<file path="src/rtl/keypad_iface.sv">
// 4x4 matrix keypad scanner with column debouncing and a 4-entry key-code FIFO
// read by the CPU through a single memory-mapped status/data word.
module keypad_iface #(
    parameter int unsigned SCAN_DIV       = 50000,
    parameter int unsigned DEBOUNCE_SCANS = 8
) (
    input  logic        clk_i,
    input  logic        rst_n_i,
    input  logic [3:0]  kb_col_i,
    output logic [3:0]  kb_row_o,
    input  logic        IO_read_i,
    output logic [31:0] IO2cpu_o,
    output logic [3:0]  keyboard_val_o,
    output logic        key_pressed_o
);

    localparam int unsigned DIV_W = (SCAN_DIV > 1) ? $clog2(SCAN_DIV) : 1;
    localparam int unsigned CNT_W = $clog2(DEBOUNCE_SCANS + 1);
    localparam logic [DIV_W-1:0] DIV_LAST = DIV_W'(SCAN_DIV - 1);
    localparam logic [CNT_W-1:0] CNT_DONE = CNT_W'(DEBOUNCE_SCANS);

    typedef enum logic [1:0] {
        ST_SCAN,
        ST_DEBOUNCE,
        ST_HOLD,
        ST_RELEASE
    } state_e;

    logic [3:0]       col_meta_q, col_sync_q;
    logic [DIV_W-1:0] div_q, div_d;
    state_e           state_q, state_d;
    logic [1:0]       row_q, row_d;
    logic [1:0]       col_idx_q, col_idx_d;
    logic [CNT_W-1:0] cnt_q, cnt_d;
    logic [3:0]       key_val_q, key_val_d;
    logic             key_pressed_q, key_pressed_d;

    logic [1:0]       wr_ptr_q, wr_ptr_d;
    logic [1:0]       rd_ptr_q, rd_ptr_d;
    logic [2:0]       count_q, count_d;
    logic             ovf_q, ovf_d;
    logic [3:0]       mem_q [4];

    logic       sample, any_low, col_held, push;
    logic [1:0] first_low;
    logic [3:0] push_code;
    logic       fifo_empty, fifo_full, pop, push_ok;

    assign sample    = (div_q == DIV_LAST);
    assign any_low   = (col_sync_q != 4'hF);
    assign col_held  = ~col_sync_q[col_idx_q];
    assign push_code = {row_q, col_idx_q};

    always_comb begin
        casez (col_sync_q)
            4'b???0: first_low = 2'd0;
            4'b??01: first_low = 2'd1;
            4'b?011: first_low = 2'd2;
            default: first_low = 2'd3;
        endcase
    end

    always_comb begin
        // NOTE: every output gets a default before the case so no path leaves a
        // signal unassigned, which would otherwise infer a latch.
        div_d     = sample ? '0 : div_q + DIV_W'(1);
        state_d   = state_q;
        row_d     = row_q;
        col_idx_d = col_idx_q;
        cnt_d     = cnt_q;
        key_val_d = key_val_q;
        push      = 1'b0;
        if (sample) begin
            case (state_q)
                ST_SCAN: begin
                    if (any_low) begin
                        col_idx_d = first_low;
                        cnt_d     = CNT_W'(1);
                        state_d   = ST_DEBOUNCE;
                    end else begin
                        row_d = row_q + 2'd1;
                    end
                end
                ST_DEBOUNCE: begin
                    if (col_held) begin
                        cnt_d = cnt_q + CNT_W'(1);
                        if (cnt_q + CNT_W'(1) == CNT_DONE) begin
                            push      = 1'b1;
                            key_val_d = push_code;
                            state_d   = ST_HOLD;
                        end
                    end else begin
                        row_d   = row_q + 2'd1;
                        state_d = ST_SCAN;
                    end
                end
                ST_HOLD: begin
                    if (!any_low) begin
                        cnt_d   = CNT_W'(1);
                        state_d = ST_RELEASE;
                    end
                end
                default: begin
                    if (any_low) begin
                        state_d = ST_HOLD;
                    end else begin
                        cnt_d = cnt_q + CNT_W'(1);
                        if (cnt_q + CNT_W'(1) == CNT_DONE) begin
                            row_d   = row_q + 2'd1;
                            state_d = ST_SCAN;
                        end
                    end
                end
            endcase
        end
        key_pressed_d = (state_d == ST_HOLD) || (state_d == ST_RELEASE);
    end

    assign fifo_empty = (count_q == 3'd0);
    assign fifo_full  = (count_q == 3'd4);
    assign pop        = IO_read_i && !fifo_empty;
    // A full FIFO still accepts a push when the same edge pops an entry.
    assign push_ok    = push && (!fifo_full || pop);

    always_comb begin
        wr_ptr_d = push_ok ? wr_ptr_q + 2'd1 : wr_ptr_q;
        rd_ptr_d = pop ? rd_ptr_q + 2'd1 : rd_ptr_q;
        case ({push_ok, pop})
            2'b10:   count_d = count_q + 3'd1;
            2'b01:   count_d = count_q - 3'd1;
            default: count_d = count_q;
        endcase
        if (push && !push_ok) begin
            ovf_d = 1'b1;
        end else if (IO_read_i) begin
            ovf_d = 1'b0;
        end else begin
            ovf_d = ovf_q;
        end
    end

    // NOTE: state is updated with non-blocking assignments so every flop samples
    // the pre-edge values regardless of statement order.
    always_ff @(posedge clk_i) begin
        if (!rst_n_i) begin
            col_meta_q    <= 4'hF;
            col_sync_q    <= 4'hF;
            div_q         <= '0;
            state_q       <= ST_SCAN;
            row_q         <= 2'd0;
            col_idx_q     <= 2'd0;
            cnt_q         <= '0;
            key_val_q     <= 4'd0;
            key_pressed_q <= 1'b0;
            wr_ptr_q      <= 2'd0;
            rd_ptr_q      <= 2'd0;
            count_q       <= 3'd0;
            ovf_q         <= 1'b0;
        end else begin
            col_meta_q    <= kb_col_i;
            col_sync_q    <= col_meta_q;
            div_q         <= div_d;
            state_q       <= state_d;
            row_q         <= row_d;
            col_idx_q     <= col_idx_d;
            cnt_q         <= cnt_d;
            key_val_q     <= key_val_d;
            key_pressed_q <= key_pressed_d;
            wr_ptr_q      <= wr_ptr_d;
            rd_ptr_q      <= rd_ptr_d;
            count_q       <= count_d;
            ovf_q         <= ovf_d;
        end
    end

    // NOTE: the storage array is not reset; the count gates every read, so stale
    // entries are never visible and the array can map onto plain registers/RAM.
    always_ff @(posedge clk_i) begin
        if (push_ok) begin
            mem_q[wr_ptr_q] <= push_code;
        end
    end

    assign kb_row_o       = ~(4'b0001 << row_q);
    assign keyboard_val_o = key_val_q;
    assign key_pressed_o  = key_pressed_q;
    assign IO2cpu_o       = {~fifo_empty, ovf_q, 23'd0, count_q,
                             fifo_empty ? 4'd0 : mem_q[rd_ptr_q]};

endmodule

</file>
<file path="config.mk">
export PLATFORM = asap7
export DESIGN_NAME = keypad_iface
export DESIGN_NICKNAME = d
export VERILOG_FILES = /design/src/rtl/keypad_iface.sv
export SDC_FILE = /design/constraint.sdc
export NUM_CORES = 1
export LEC_CHECK = 0
export BUFFER_PORTS_ARGS = -buffer_cell BUFx4_ASAP7_75t_R
export CORE_ASPECT_RATIO = 1.25
export CORE_MARGIN = 0.5
export CORE_UTILIZATION = 50
export CORNER = TC
export DETAILED_ROUTE_END_ITERATION = 10
export GPL_TIMING_DRIVEN = 0
export PLACE_DENSITY = 0.82
export SETUP_SLACK_MARGIN = 50.0
export SLEW_MARGIN = 20
export SYNTH_ARGS = -nofsm -noshare
export SYNTH_HDL_FRONTEND = slang
export SYNTH_SLANG_ARGS = --single-unit
</file>
<file path="constraint.sdc">
# times in ps, capacitances in fF
create_clock -name clk_i -period 312 [get_ports clk_i]
set_input_delay 62.4 -clock clk_i [delete_from_list [all_inputs] [get_ports clk_i]]
set_output_delay 62.4 -clock clk_i [all_outputs]
set_load 0.5 [all_outputs]
</file>
==> reports/results.txt, run 1 <==
DP Wirelength -> 562 um
Hold Violations, Final -> 0
Flop2flop setup slack -> -19 ps
Diode count -> 0
Setup Skew -> 5.83 ps
1st-pass router iterations -> 4
# IOs -> 48
Die width -> 9.63 um
Data arrival, critical path -> 379 ps
Worst-Margin Slew -> 58.8 ps
Reg2reg path depth -> 8
Routed Antenna Nets -> 0
First-pass GRT wire length -> 1.37 mm
Initial core utilization -> 0.514
Leading area contributor after synthesis -> DFFHQNx1
Cells after Synth -> 376
Drt drc -> 0
Total number of vias -> 3400
Filler Cells Inserted -> 477
CTS root buffer -> BUFx2
Area share of the largest cell type after synthesis -> 0.401
Synthesized area per cell -> 0.124 um^2
Pin count of the biggest net entering global routing -> 11
Hold path start -> kb_col_i[0]
Failing checks -> setup timing
Layout area overhead -> 30.8%
Min-Delay Path Class -> in -> reg
All-Layer GR Usage -> 0.0962
Hold Path End -> col_meta_q[0]
Setup repair after global routing missed its margin -> yes
Maximum clock frequency -> 3.03 GHz
Cell Area, Synth -> 46.5 um^2
Clock-pin slew on the worst setup and hold paths -> 29 ps
Critical path type -> reg -> reg
Final Core Density -> 0.673
Longest Clk Path Bufs -> 2
P per Cell Area -> 6820 nW/um^2
Leakage power -> 72.1 nW
Power Total -> 415 uW
Via density -> 6.05
Share of layout cells above drive strength 1 -> 0.463
Synth warn -> 1
Most common cell after layout, fill and taps aside -> DFFHQNx1
Overflow after GRT -> 0
Post-synthesis sequential area ratio -> 0.401
Yosys cell types -> 30
Hold-fix buffers, CTS -> 0
Worst vdd ir -> 1940 uV
Final nets -> 489
Fin cells -> 562
Final setup fails -> 26
Detailed router's first-iteration violation count -> 49
Dpl ws -> -47.4 ps
Synth Register Bits -> 64
Worst r2r dst -> mem_q[1][3]
Die Span Y -> 11.8 um
Cell area after layout -> 60.9 um^2
Core Box Area -> 90.4 um^2
Clk sink count -> 64
Crit path max fanout -> 8
Setup ws final -> -18.5 ps
Max-Cap Viols -> 0
H-tree Lvls -> 3
Vias in the first global route -> 3246
Crit end category -> flip-flop
Final wirelength -> 884 um
Main flop type after synthesis -> DFFHQNx1
Slew Limit Fails -> 0
Worst skew pair latency -> 61 ps
Crit path required time -> 360 ps
Synth area leaders -> DFFHQNx1, NAND2x1, BUFx2, OA21x2, AND3x1
Placed instance area -> 52.6 um^2
CTS tree -> built
FP Rows -> 39
Startpoint Class -> flip-flop
Crit share post-route -> 1.06
Most frequent cells in the layout -> DFFHQNx1, NAND2x1, BUFx2, BUFx3, INVx1
Die area -> 113 um^2
IO buf count -> 23
TritonCTS Buffers -> 9
Dpl cells -> 499
Wirelength per Cell -> 1.57 um
Status -> finished with violations
Setup_tns -> -248 ps
Worst path slowest cell -> DFFHQNx1
Post-synth ARST share -> 0
Worst hold stages -> 3
Worst r2r src -> div_q[0]
Gpl congestion -> 0.524
Crit-path cells -> OR4x1 -> OR4x1 -> OR3x1 -> BUFx6f -> OR5x1 -> BUFx6f -> NAND2x1 -> OA21x2
Final Critical Period -> 331 ps
Slew HR -> 0.816
Hold_ws -> 20.8 ps
Largest stage delay, worst path -> 63 ps
-- flip-flops by register name, summed over array words and instances (netlist names), 3 cells and up, named ones only --
signal          count
cnt_q               4
col_meta_q          4
col_sync_q          4
count_q             3
div_q              16
keyboard_val_o      4
mem_q              16
-- worst max-delay path, delay by kind of cell (launching register included) --
kind	cells	cell delay (ps)
AO/OA/AOI/OAI	1	22
buffers and inverters	2	47
flip-flops	1	63
AND/OR/NAND/NOR	5	183
-- routing by layer --
layer,share of wire,GRT usage,up-vias,wire (um)
M4,0.049,0.0224,46,43
M6,0,0,0,0
M1,-,-,1426,-
M2,0.33,0.178,1776,294
M5,0.032,0.0339,0,28
M3,0.58,0.228,152,517
M7,0,0,-,0
-- what timing repair did --
action,4_1_cts,5_1_grt
hold endpoints to repair,0,0
setup buffers,30,16
setup endpoints to repair,57,59
pin swaps,30,29
cloned,4,0
resized for setup,44,20
-- how the worst max path moves through the flow --
stage / from / endpoint
2_1_floorplan: div_q[0] / div_q[15]
3_3_place_gp: div_q[0] / div_q[15]
3_5_place_dp: div_q[0] / div_q[15]
4_1_cts: div_q[1] / mem_q[1][3]
5_1_grt: div_q[0] / mem_q[1][3]
6_report: div_q[0] / mem_q[1][3]
-- synthesized netlist by cell type (4+ instances only) --
master,n
AND2x2,14
AND3x1,27
AND4x1,6
AO21x1,7
BUFx2,37
BUFx3,6
DFFHQNx1,64
INVx1,39
NAND2x1,61
NOR2x1,4
OA211x2,15
OA21x2,24
OAI21x1,5
OR2x2,8
OR3x1,16
OR4x1,12
OR5x1,9
XNOR2x2,5
-- power breakdown --
| group | internal (mW) | switching [mW] | leakage (nW) | total (mW) |
|---|---|---|---|---|
| Clock | 0.0618 | 0.0784 | 1.36 | 0.140 |
| Sequential | 0.243 | 0.00154 | 14.0 | 0.244 |
| Combinational | 0.0170 | 0.0134 | 56.7 | 0.0304 |
-- layout make-up --
type	count	area, um^2	share of cell area
Sequential cell	64	18.7	0.307
Multi-Input combinational cell	229	24.0	0.394
Buffer	43	4.14	0.0680
Tie cell	23	1.01	0.0165
Timing Repair Buffer	73	7.76	0.127
Clock buffer	13	1.21	0.0199
Tap cell	78	2.27	0.0374
Inverter	39	1.81	0.0297
-- kinds of logic after synthesis --
logic type	share of synthesized area
XOR/XNOR	0.0276
AND/OR/NAND/NOR	0.329
flip-flops	0.401
buffers and inverters	0.106
AO/OA/AOI/OAI	0.136
other	0.000940
(Power assumes the default switching activity.)
==> run 2: changes to the inputs <==
--- a/config.mk
+++ b/config.mk
@@ -8,11 +8,11 @@
 export BUFFER_PORTS_ARGS = -buffer_cell BUFx4_ASAP7_75t_R
 export CORE_ASPECT_RATIO = 1.25
 export CORE_MARGIN = 0.5
-export CORE_UTILIZATION = 50
+export CORE_UTILIZATION = 40
 export CORNER = TC
 export DETAILED_ROUTE_END_ITERATION = 10
 export GPL_TIMING_DRIVEN = 0
-export PLACE_DENSITY = 0.82
+export PLACE_DENSITY = 0.7
 export SETUP_SLACK_MARGIN = 50.0
 export SLEW_MARGIN = 20
 export SYNTH_ARGS = -nofsm -noshare
==> reports/results.txt, run 2 (same netlist as run 1, synthesis figures left out) <==
Final wirelength -> 855 um (was 884 um)
Die Span Y -> 13.1 um (was 11.8 um)
Setup ws final -> -21.0 ps (was -18.5 ps)
Hold-fix buffers, CTS -> 0 (unchanged)
FP Rows -> 44 (was 39)
TritonCTS Buffers -> 9 (unchanged)
Filler Cells Inserted -> 594 (was 477)
Flop2flop setup slack -> -21 ps (was -19 ps)
Most common cell after layout, fill and taps aside -> DFFHQNx1 (unchanged)
Max-Cap Viols -> 0 (unchanged)
Share of layout cells above drive strength 1 -> 0.477 (was 0.463)
1st-pass router iterations -> 2 (was 4)
Diode count -> 0 (unchanged)
Critical path type -> reg -> reg (unchanged)
Initial core utilization -> 0.410 (was 0.514)
Crit end category -> flip-flop (unchanged)
Largest regs -> div_q: 16 flops, mem_q: 16 flops (unchanged)
Startpoint Class -> flip-flop (unchanged)
CTS tree -> built (unchanged)
Final Critical Period -> 333 ps (was 331 ps)
Slew HR -> 0.821 (was 0.816)
Fin cells -> 576 (was 562)
Placed instance area -> 52.9 um^2 (was 52.6 um^2)
Gpl congestion -> 0.536 (was 0.524)
First-pass GRT wire length -> 1.37 mm (unchanged)
Drt drc -> 0 (unchanged)
Final setup fails -> 27 (was 26)
Detailed router's first-iteration violation count -> 27 (was 49)
Worst Setup EP -> mem_q[1][1] (was mem_q[1][3])
Worst-Margin Slew -> 57.1 ps (was 58.8 ps)
Most frequent cells in the layout -> DFFHQNx1, NAND2x1, BUFx3, INVx1, BUFx2 (was DFFHQNx1, NAND2x1, BUFx2, BUFx3, INVx1)
Leakage power -> 72.9 nW (was 72.1 nW)
Area occupied by multi-input gates -> 24.1 um^2 (was 24.0 um^2)
Worst r2r src -> div_q[1] (was div_q[0])
Failing checks -> setup timing (unchanged)
Clk sink count -> 64 (unchanged)
Status -> finished with violations (unchanged)
# IOs -> 48 (unchanged)
Worst vdd ir -> 2870 uV (was 1940 uV)
CP Launch Point -> div_q[1] (was div_q[0])
Core Box Area -> 114 um^2 (was 90.4 um^2)
Routed Antenna Nets -> 0 (unchanged)
Worst skew pair latency -> 64 ps (was 61 ps)
Pin count of the biggest net entering global routing -> 12 (was 11)
P per Cell Area -> 7740 nW/um^2 (was 6820 nW/um^2)
Crit share post-route -> 1.07 (was 1.06)
Clock-pin slew on the worst setup and hold paths -> 22 ps (was 29 ps)
H-tree Lvls -> 3 (unchanged)
Vias in the first global route -> 3114 (was 3246)
Data arrival, critical path -> 384 ps (was 379 ps)
Dpl cells -> 509 (was 499)
Setup repair after global routing missed its margin -> yes (unchanged)
Cell area after layout -> 61.8 um^2 (was 60.9 um^2)
Die width -> 10.6 um (was 9.63 um)
Setup Skew -> 4.78 ps (was 5.83 ps)
Hold Violations, Final -> 0 (unchanged)
Via density -> 5.97 (was 6.05)
Worst r2r dst -> mem_q[1][1] (was mem_q[1][3])
Final nets -> 490 (was 489)
FF/Latch Area -> 18.7 um^2 (unchanged)
Slew Limit Fails -> 0 (unchanged)
Longest Clk Path Bufs -> 2 (unchanged)
DP Wirelength -> 565 um (was 562 um)
CTS root buffer -> BUFx4 (was BUFx2)
Reg2reg path depth -> 8 (unchanged)
Maximum clock frequency -> 3.00 GHz (was 3.03 GHz)
Min-Delay Path Class -> in -> reg (unchanged)
Wirelength per Cell -> 1.48 um (was 1.57 um)
Crit path required time -> 363 ps (was 360 ps)
All-Layer GR Usage -> 0.0784 (was 0.0962)
Overflow after GRT -> 0 (unchanged)
Layout area overhead -> 33.0% (was 30.8%)
IO buf count -> 23 (unchanged)
Die area -> 139 um^2 (was 113 um^2)
Crit path max fanout -> 8 (unchanged)
Total number of vias -> 3440 (was 3400)
## run 2: cell types whose count changed in the layout (fill, tap and decap cells not counted), moves of 2 or more
cell,previous run,this run
NAND2x2,12,16
INVx3,1,5
BUFx3,40,44
BUFx2,41,30
BUFx6f,26,23
NAND2x1,49,45
BUFx4,14,24
BUFx4f,4,6
## run 2: routing by layer
metal | vias up | routed length [um] | global-route usage | share of wire
M4 | 42 | 52 | 0.0213 | 0.061
M3 | 153 | 449 | 0.161 | 0.53
M6 | 0 | 0 | 0 | 0
M2 | 1813 | 328 | 0.168 | 0.38
M5 | 0 | 25 | 0.0297 | 0.029
M7 | - | 0 | 0 | 0
M1 | 1432 | - | - | -
## run 2: layout make-up
class | count | area share
Sequential cell | 64 | 0.302
Clock inverter | 3 | 0.00354
Timing Repair Buffer | 74 | 0.122
Inverter | 39 | 0.0297
Tap cell | 88 | 0.0415
Clock buffer | 13 | 0.0290
Buffer | 43 | 0.0660
Tie cell | 23 | 0.0163
Multi-Input combinational cell | 229 | 0.389
## run 2: report_power, final
group	total, mW	leakage [nW]	internal [mW]	switching (mW)
logic	0.0294	56.3	0.0165	0.0128
registers	0.245	14.0	0.243	0.00173
clock network	0.204	2.60	0.112	0.0920
## run 2: critical path: stages, from the launching register on
cell and delay, ps:
DFFHQNx1 64, OR4x1 53, OR4x1 40, OR3x1 31, BUFx6f 22, OR5x1 46
BUFx6f 26, NAND2x1 13, OA21x2 23
## run 2: metrics by stage
step                TNS, ps   util  hold slack (ps)  total power [mW]  setup WS, ps
floorplan              -374      -             45.7             0.274         -29.6
detailed placement     -848  0.466             46.6             0.278         -45.9
finish                 -417  0.545             21.4             0.479         -21.0
CTS                    -366  0.528             20.4             0.479         -19.1
global route           -679  0.545             18.3             0.489         -29.8
global placement       -755  0.466             45.7             0.278         -45.3
## run 2: how the worst min path moves through the flow
stage	startpoint	to	slack, ps	depth (start not counted)
finish	kb_col_i[2]	col_meta_q[2]	21	3
global route	kb_col_i[2]	col_meta_q[2]	18	3
CTS	kb_col_i[2]	col_meta_q[2]	20	3
detailed placement	col_meta_q[2]	col_sync_q[2]	47	1
global placement	col_meta_q[3]	col_sync_q[3]	46	1
floorplan	col_meta_q[0]	col_sync_q[0]	46	1
## run 2: timing repair
| item | CTS | global route |
|---|---|---|
| gates cloned | 3 | 0 |
| setup buffers | 37 | 11 |
| pin swaps | 34 | 19 |
| setup endpoints to repair | 57 | 59 |
| gates resized for setup | 45 | 20 |
==> run 3: changes to the inputs <==
--- a/config.mk
+++ b/config.mk
@@ -18,3 +18,4 @@
 export SYNTH_ARGS = -nofsm -noshare
 export SYNTH_HDL_FRONTEND = slang
 export SYNTH_SLANG_ARGS = --single-unit
+export TNS_END_PERCENT = 20
==> reports/results.txt, run 3 (same netlist as run 1, synthesis figures left out) <==
Flop2flop setup slack -> -16 ps (was -21 ps)
Crit path required time -> 363 ps (about the same)
Layout area overhead -> 23.4% (was 33.0%)
Vias in the first global route -> 2939 (was 3114)
Via density -> 5.94 (was 5.97)
Flop pwr share -> 0.489 (was 0.512)
Drt drc -> 0 (unchanged)
Power Total -> 502 uW (was 479 uW)
Fin cells -> 536 (was 576)
All-Layer GR Usage -> 0.0706 (was 0.0784)
Clk sink count -> 64 (unchanged)
Diode count -> 0 (unchanged)
TritonCTS Buffers -> 9 (unchanged)
Worst vdd ir -> 2590 uV (was 2870 uV)
Wirelength per Cell -> 1.43 um (was 1.48 um)
Most frequent cells in the layout -> DFFHQNx1, NAND2x1, INVx1, BUFx2, AND3x1 (was DFFHQNx1, NAND2x1, BUFx3, INVx1, BUFx2)
CTS root buffer -> BUFx4 (unchanged)
P per Cell Area -> 8740 nW/um^2 (was 7740 nW/um^2)
Total number of vias -> 3184 (was 3440)
Slew Limit Fails -> 0 (unchanged)
Most common cell after layout, fill and taps aside -> DFFHQNx1 (unchanged)
Share of layout cells above drive strength 1 -> 0.402 (was 0.477)
M3 wire len -> 400 um (was 449 um)
CTS tree -> built (unchanged)
Max-Cap Viols -> 0 (unchanged)
Hold-fix buffers, CTS -> 0 (unchanged)
Maximum clock frequency -> 3.05 GHz (was 3.00 GHz)
IO buf count -> 23 (unchanged)
Die width -> 10.6 um (unchanged)
Final setup fails -> 29 (was 27)
Setup repair after global routing missed its margin -> yes (unchanged)
Status -> finished with violations (unchanged)
Final Critical Period -> 328 ps (was 333 ps)
Int Pwr -> 399 uW (was 372 uW)
Worst skew pair latency -> 62 ps (was 64 ps)
Die area -> 139 um^2 (unchanged)
Data arrival, critical path -> 378 ps (was 384 ps)
# IOs -> 48 (unchanged)
Gate power share -> 0.050 (was 0.061)
Crit share post-route -> 1.05 (was 1.07)
NetSw -> 103 uW (was 107 uW)
Startpoint Class -> flip-flop (unchanged)
Longest Clk Path Bufs -> 2 (unchanged)
H-tree Lvls -> 3 (unchanged)
Final wirelength -> 764 um (was 855 um)
Pin count of the biggest net entering global routing -> 12 (unchanged)
Die Span Y -> 13.1 um (unchanged)
Core Box Area -> 114 um^2 (unchanged)
Critical path type -> reg -> reg (unchanged)
Crit end category -> flip-flop (unchanged)
Min-Delay Path Class -> in -> reg (unchanged)
Hold Violations, Final -> 0 (unchanged)
Crit path max fanout -> 8 (unchanged)
Max Used Layer -> M5 (unchanged)
FP Rows -> 44 (unchanged)
Failing checks -> setup timing (unchanged)
Initial core utilization -> 0.410 (unchanged)
WL M2 -> 300 um (was 328 um)
Largest regs -> div_q: 16 flops, mem_q: 16 flops (unchanged)
Reg2reg path depth -> 8 (unchanged)
Gpl congestion -> 0.501 (was 0.536)
Final nets -> 450 (was 490)
DP Wirelength -> 574 um (was 565 um)
Worst Setup EP -> mem_q[2][3] (was mem_q[1][1])
Clock power frac -> 0.461 (was 0.427)
Worst r2r dst -> mem_q[2][3] (was mem_q[1][1])
Detail Route M4 WL -> 36 um (was 52 um)
CP Launch Point -> div_q[1] (unchanged)
Worst-Margin Slew -> 57.3 ps (was 57.1 ps)
Dpl cells -> 509 (unchanged)
Setup_tns -> -333 ps (was -417 ps)
Routed Antenna Nets -> 0 (unchanged)
Worst r2r src -> div_q[1] (unchanged)
Hold_ws -> 21.1 ps (was 21.4 ps)
Sw Share -> 0.205 (was 0.223)
Detailed router's first-iteration violation count -> 51 (was 27)
1st-pass router iterations -> 3 (was 2)
Filler Cells Inserted -> 584 (was 594)
Clock-pin slew on the worst setup and hold paths -> 23 ps (was 22 ps)
Overflow after GRT -> 0 (unchanged)
Slew HR -> 0.821 (about the same)
Setup ws final -> -15.6 ps (was -21.0 ps)
Leakage power -> 62.7 nW (was 72.9 nW)
First-pass GRT wire length -> 1.25 mm (was 1.37 mm)
Setup Skew -> 3.62 ps (was 4.78 ps)
[run 3: cell types whose count changed in the layout (fill, tap and decap cells not counted), moves of 2 or more]
cell,change
BUFx3,-32
NAND2x1,+13
NAND2x2,-13
BUFx6f,-10
BUFx10,+3
INVx3,-3
BUFx4,+2
BUFx4f,-2
[run 3: timing repair]
action,CTS,global route
endpoints found under the setup margin,57,59
setup buffers,8,3
gates resized for setup,42,8
pin swaps,36,22
[run 3: layout make-up]
cell class                      count  area [um^2]  area share
Buffer                             43         4.05      0.0706
Clock buffer                       15         2.25      0.0391
Clock inverter                      1        0.102     0.00178
Inverter                           39         1.82      0.0318
Multi-Input combinational cell    229         23.3       0.407
Sequential cell                    64         18.7       0.326
Tap cell                           88         2.57      0.0447
Tie cell                           23         1.01      0.0175
Timing Repair Buffer               34         3.54      0.0618
[run 3: worst min-delay path by stage]
| stage | from | endpoint | slack (ps) | cells after the start |
|---|---|---|---|---|
| after floorplan | col_meta_q[0] | col_sync_q[0] | 46 | 1 |
| after global placement | col_meta_q[0] | col_sync_q[0] | 46 | 1 |
| after detailed placement | col_meta_q[0] | col_sync_q[0] | 46 | 1 |
| after CTS | kb_col_i[2] | col_meta_q[2] | 20 | 3 |
| after global routing | kb_col_i[1] | col_meta_q[1] | 18 | 3 |
| final | kb_col_i[2] | col_meta_q[2] | 21 | 3 |
[run 3: metrics by stage]
stage | area, um^2 | worst slack [ps] | util
6_report | 57.4 | -15.6 | 0.505
5_1_grt | 57.4 | -23.6 | 0.505
3_5_place_dp | 52.4 | -45.9 | 0.461
2_1_floorplan | 47.5 | -30.7 | -
4_1_cts | 56.9 | -20.8 | 0.501
3_3_place_gp | 52.4 | -43.3 | 0.461
[run 3: layer usage]
layer | global-route usage | vias to the layer above
M1 | - | 1352
M2 | 0.147 | 1682
M3 | 0.146 | 110
M4 | 0.0216 | 40
M5 | 0.0279 | 0
M6 | 0 | 0
M7 | 0 | -
[run 3: worst max-delay path, cell delays in order, from the launching register on]
cell,delay (ps)
DFFHQNx1,64
OR4x1,51
OR4x1,42
OR3x1,32
BUFx6f,22
OR5x1,42
BUFx6f,24
NAND2x1,13
OA21x2,22
[run 3: power groups by stage]
stage / clock network, mW / registers [mW] / logic (mW)
after detailed placement: 0 / 0.256 / 0.0214
after floorplan: 0 / 0.255 / 0.0178
after global routing: 0.242 / 0.245 / 0.0267
final: 0.231 / 0.245 / 0.0253
after global placement: 0 / 0.256 / 0.0212
after CTS: 0.235 / 0.245 / 0.0251
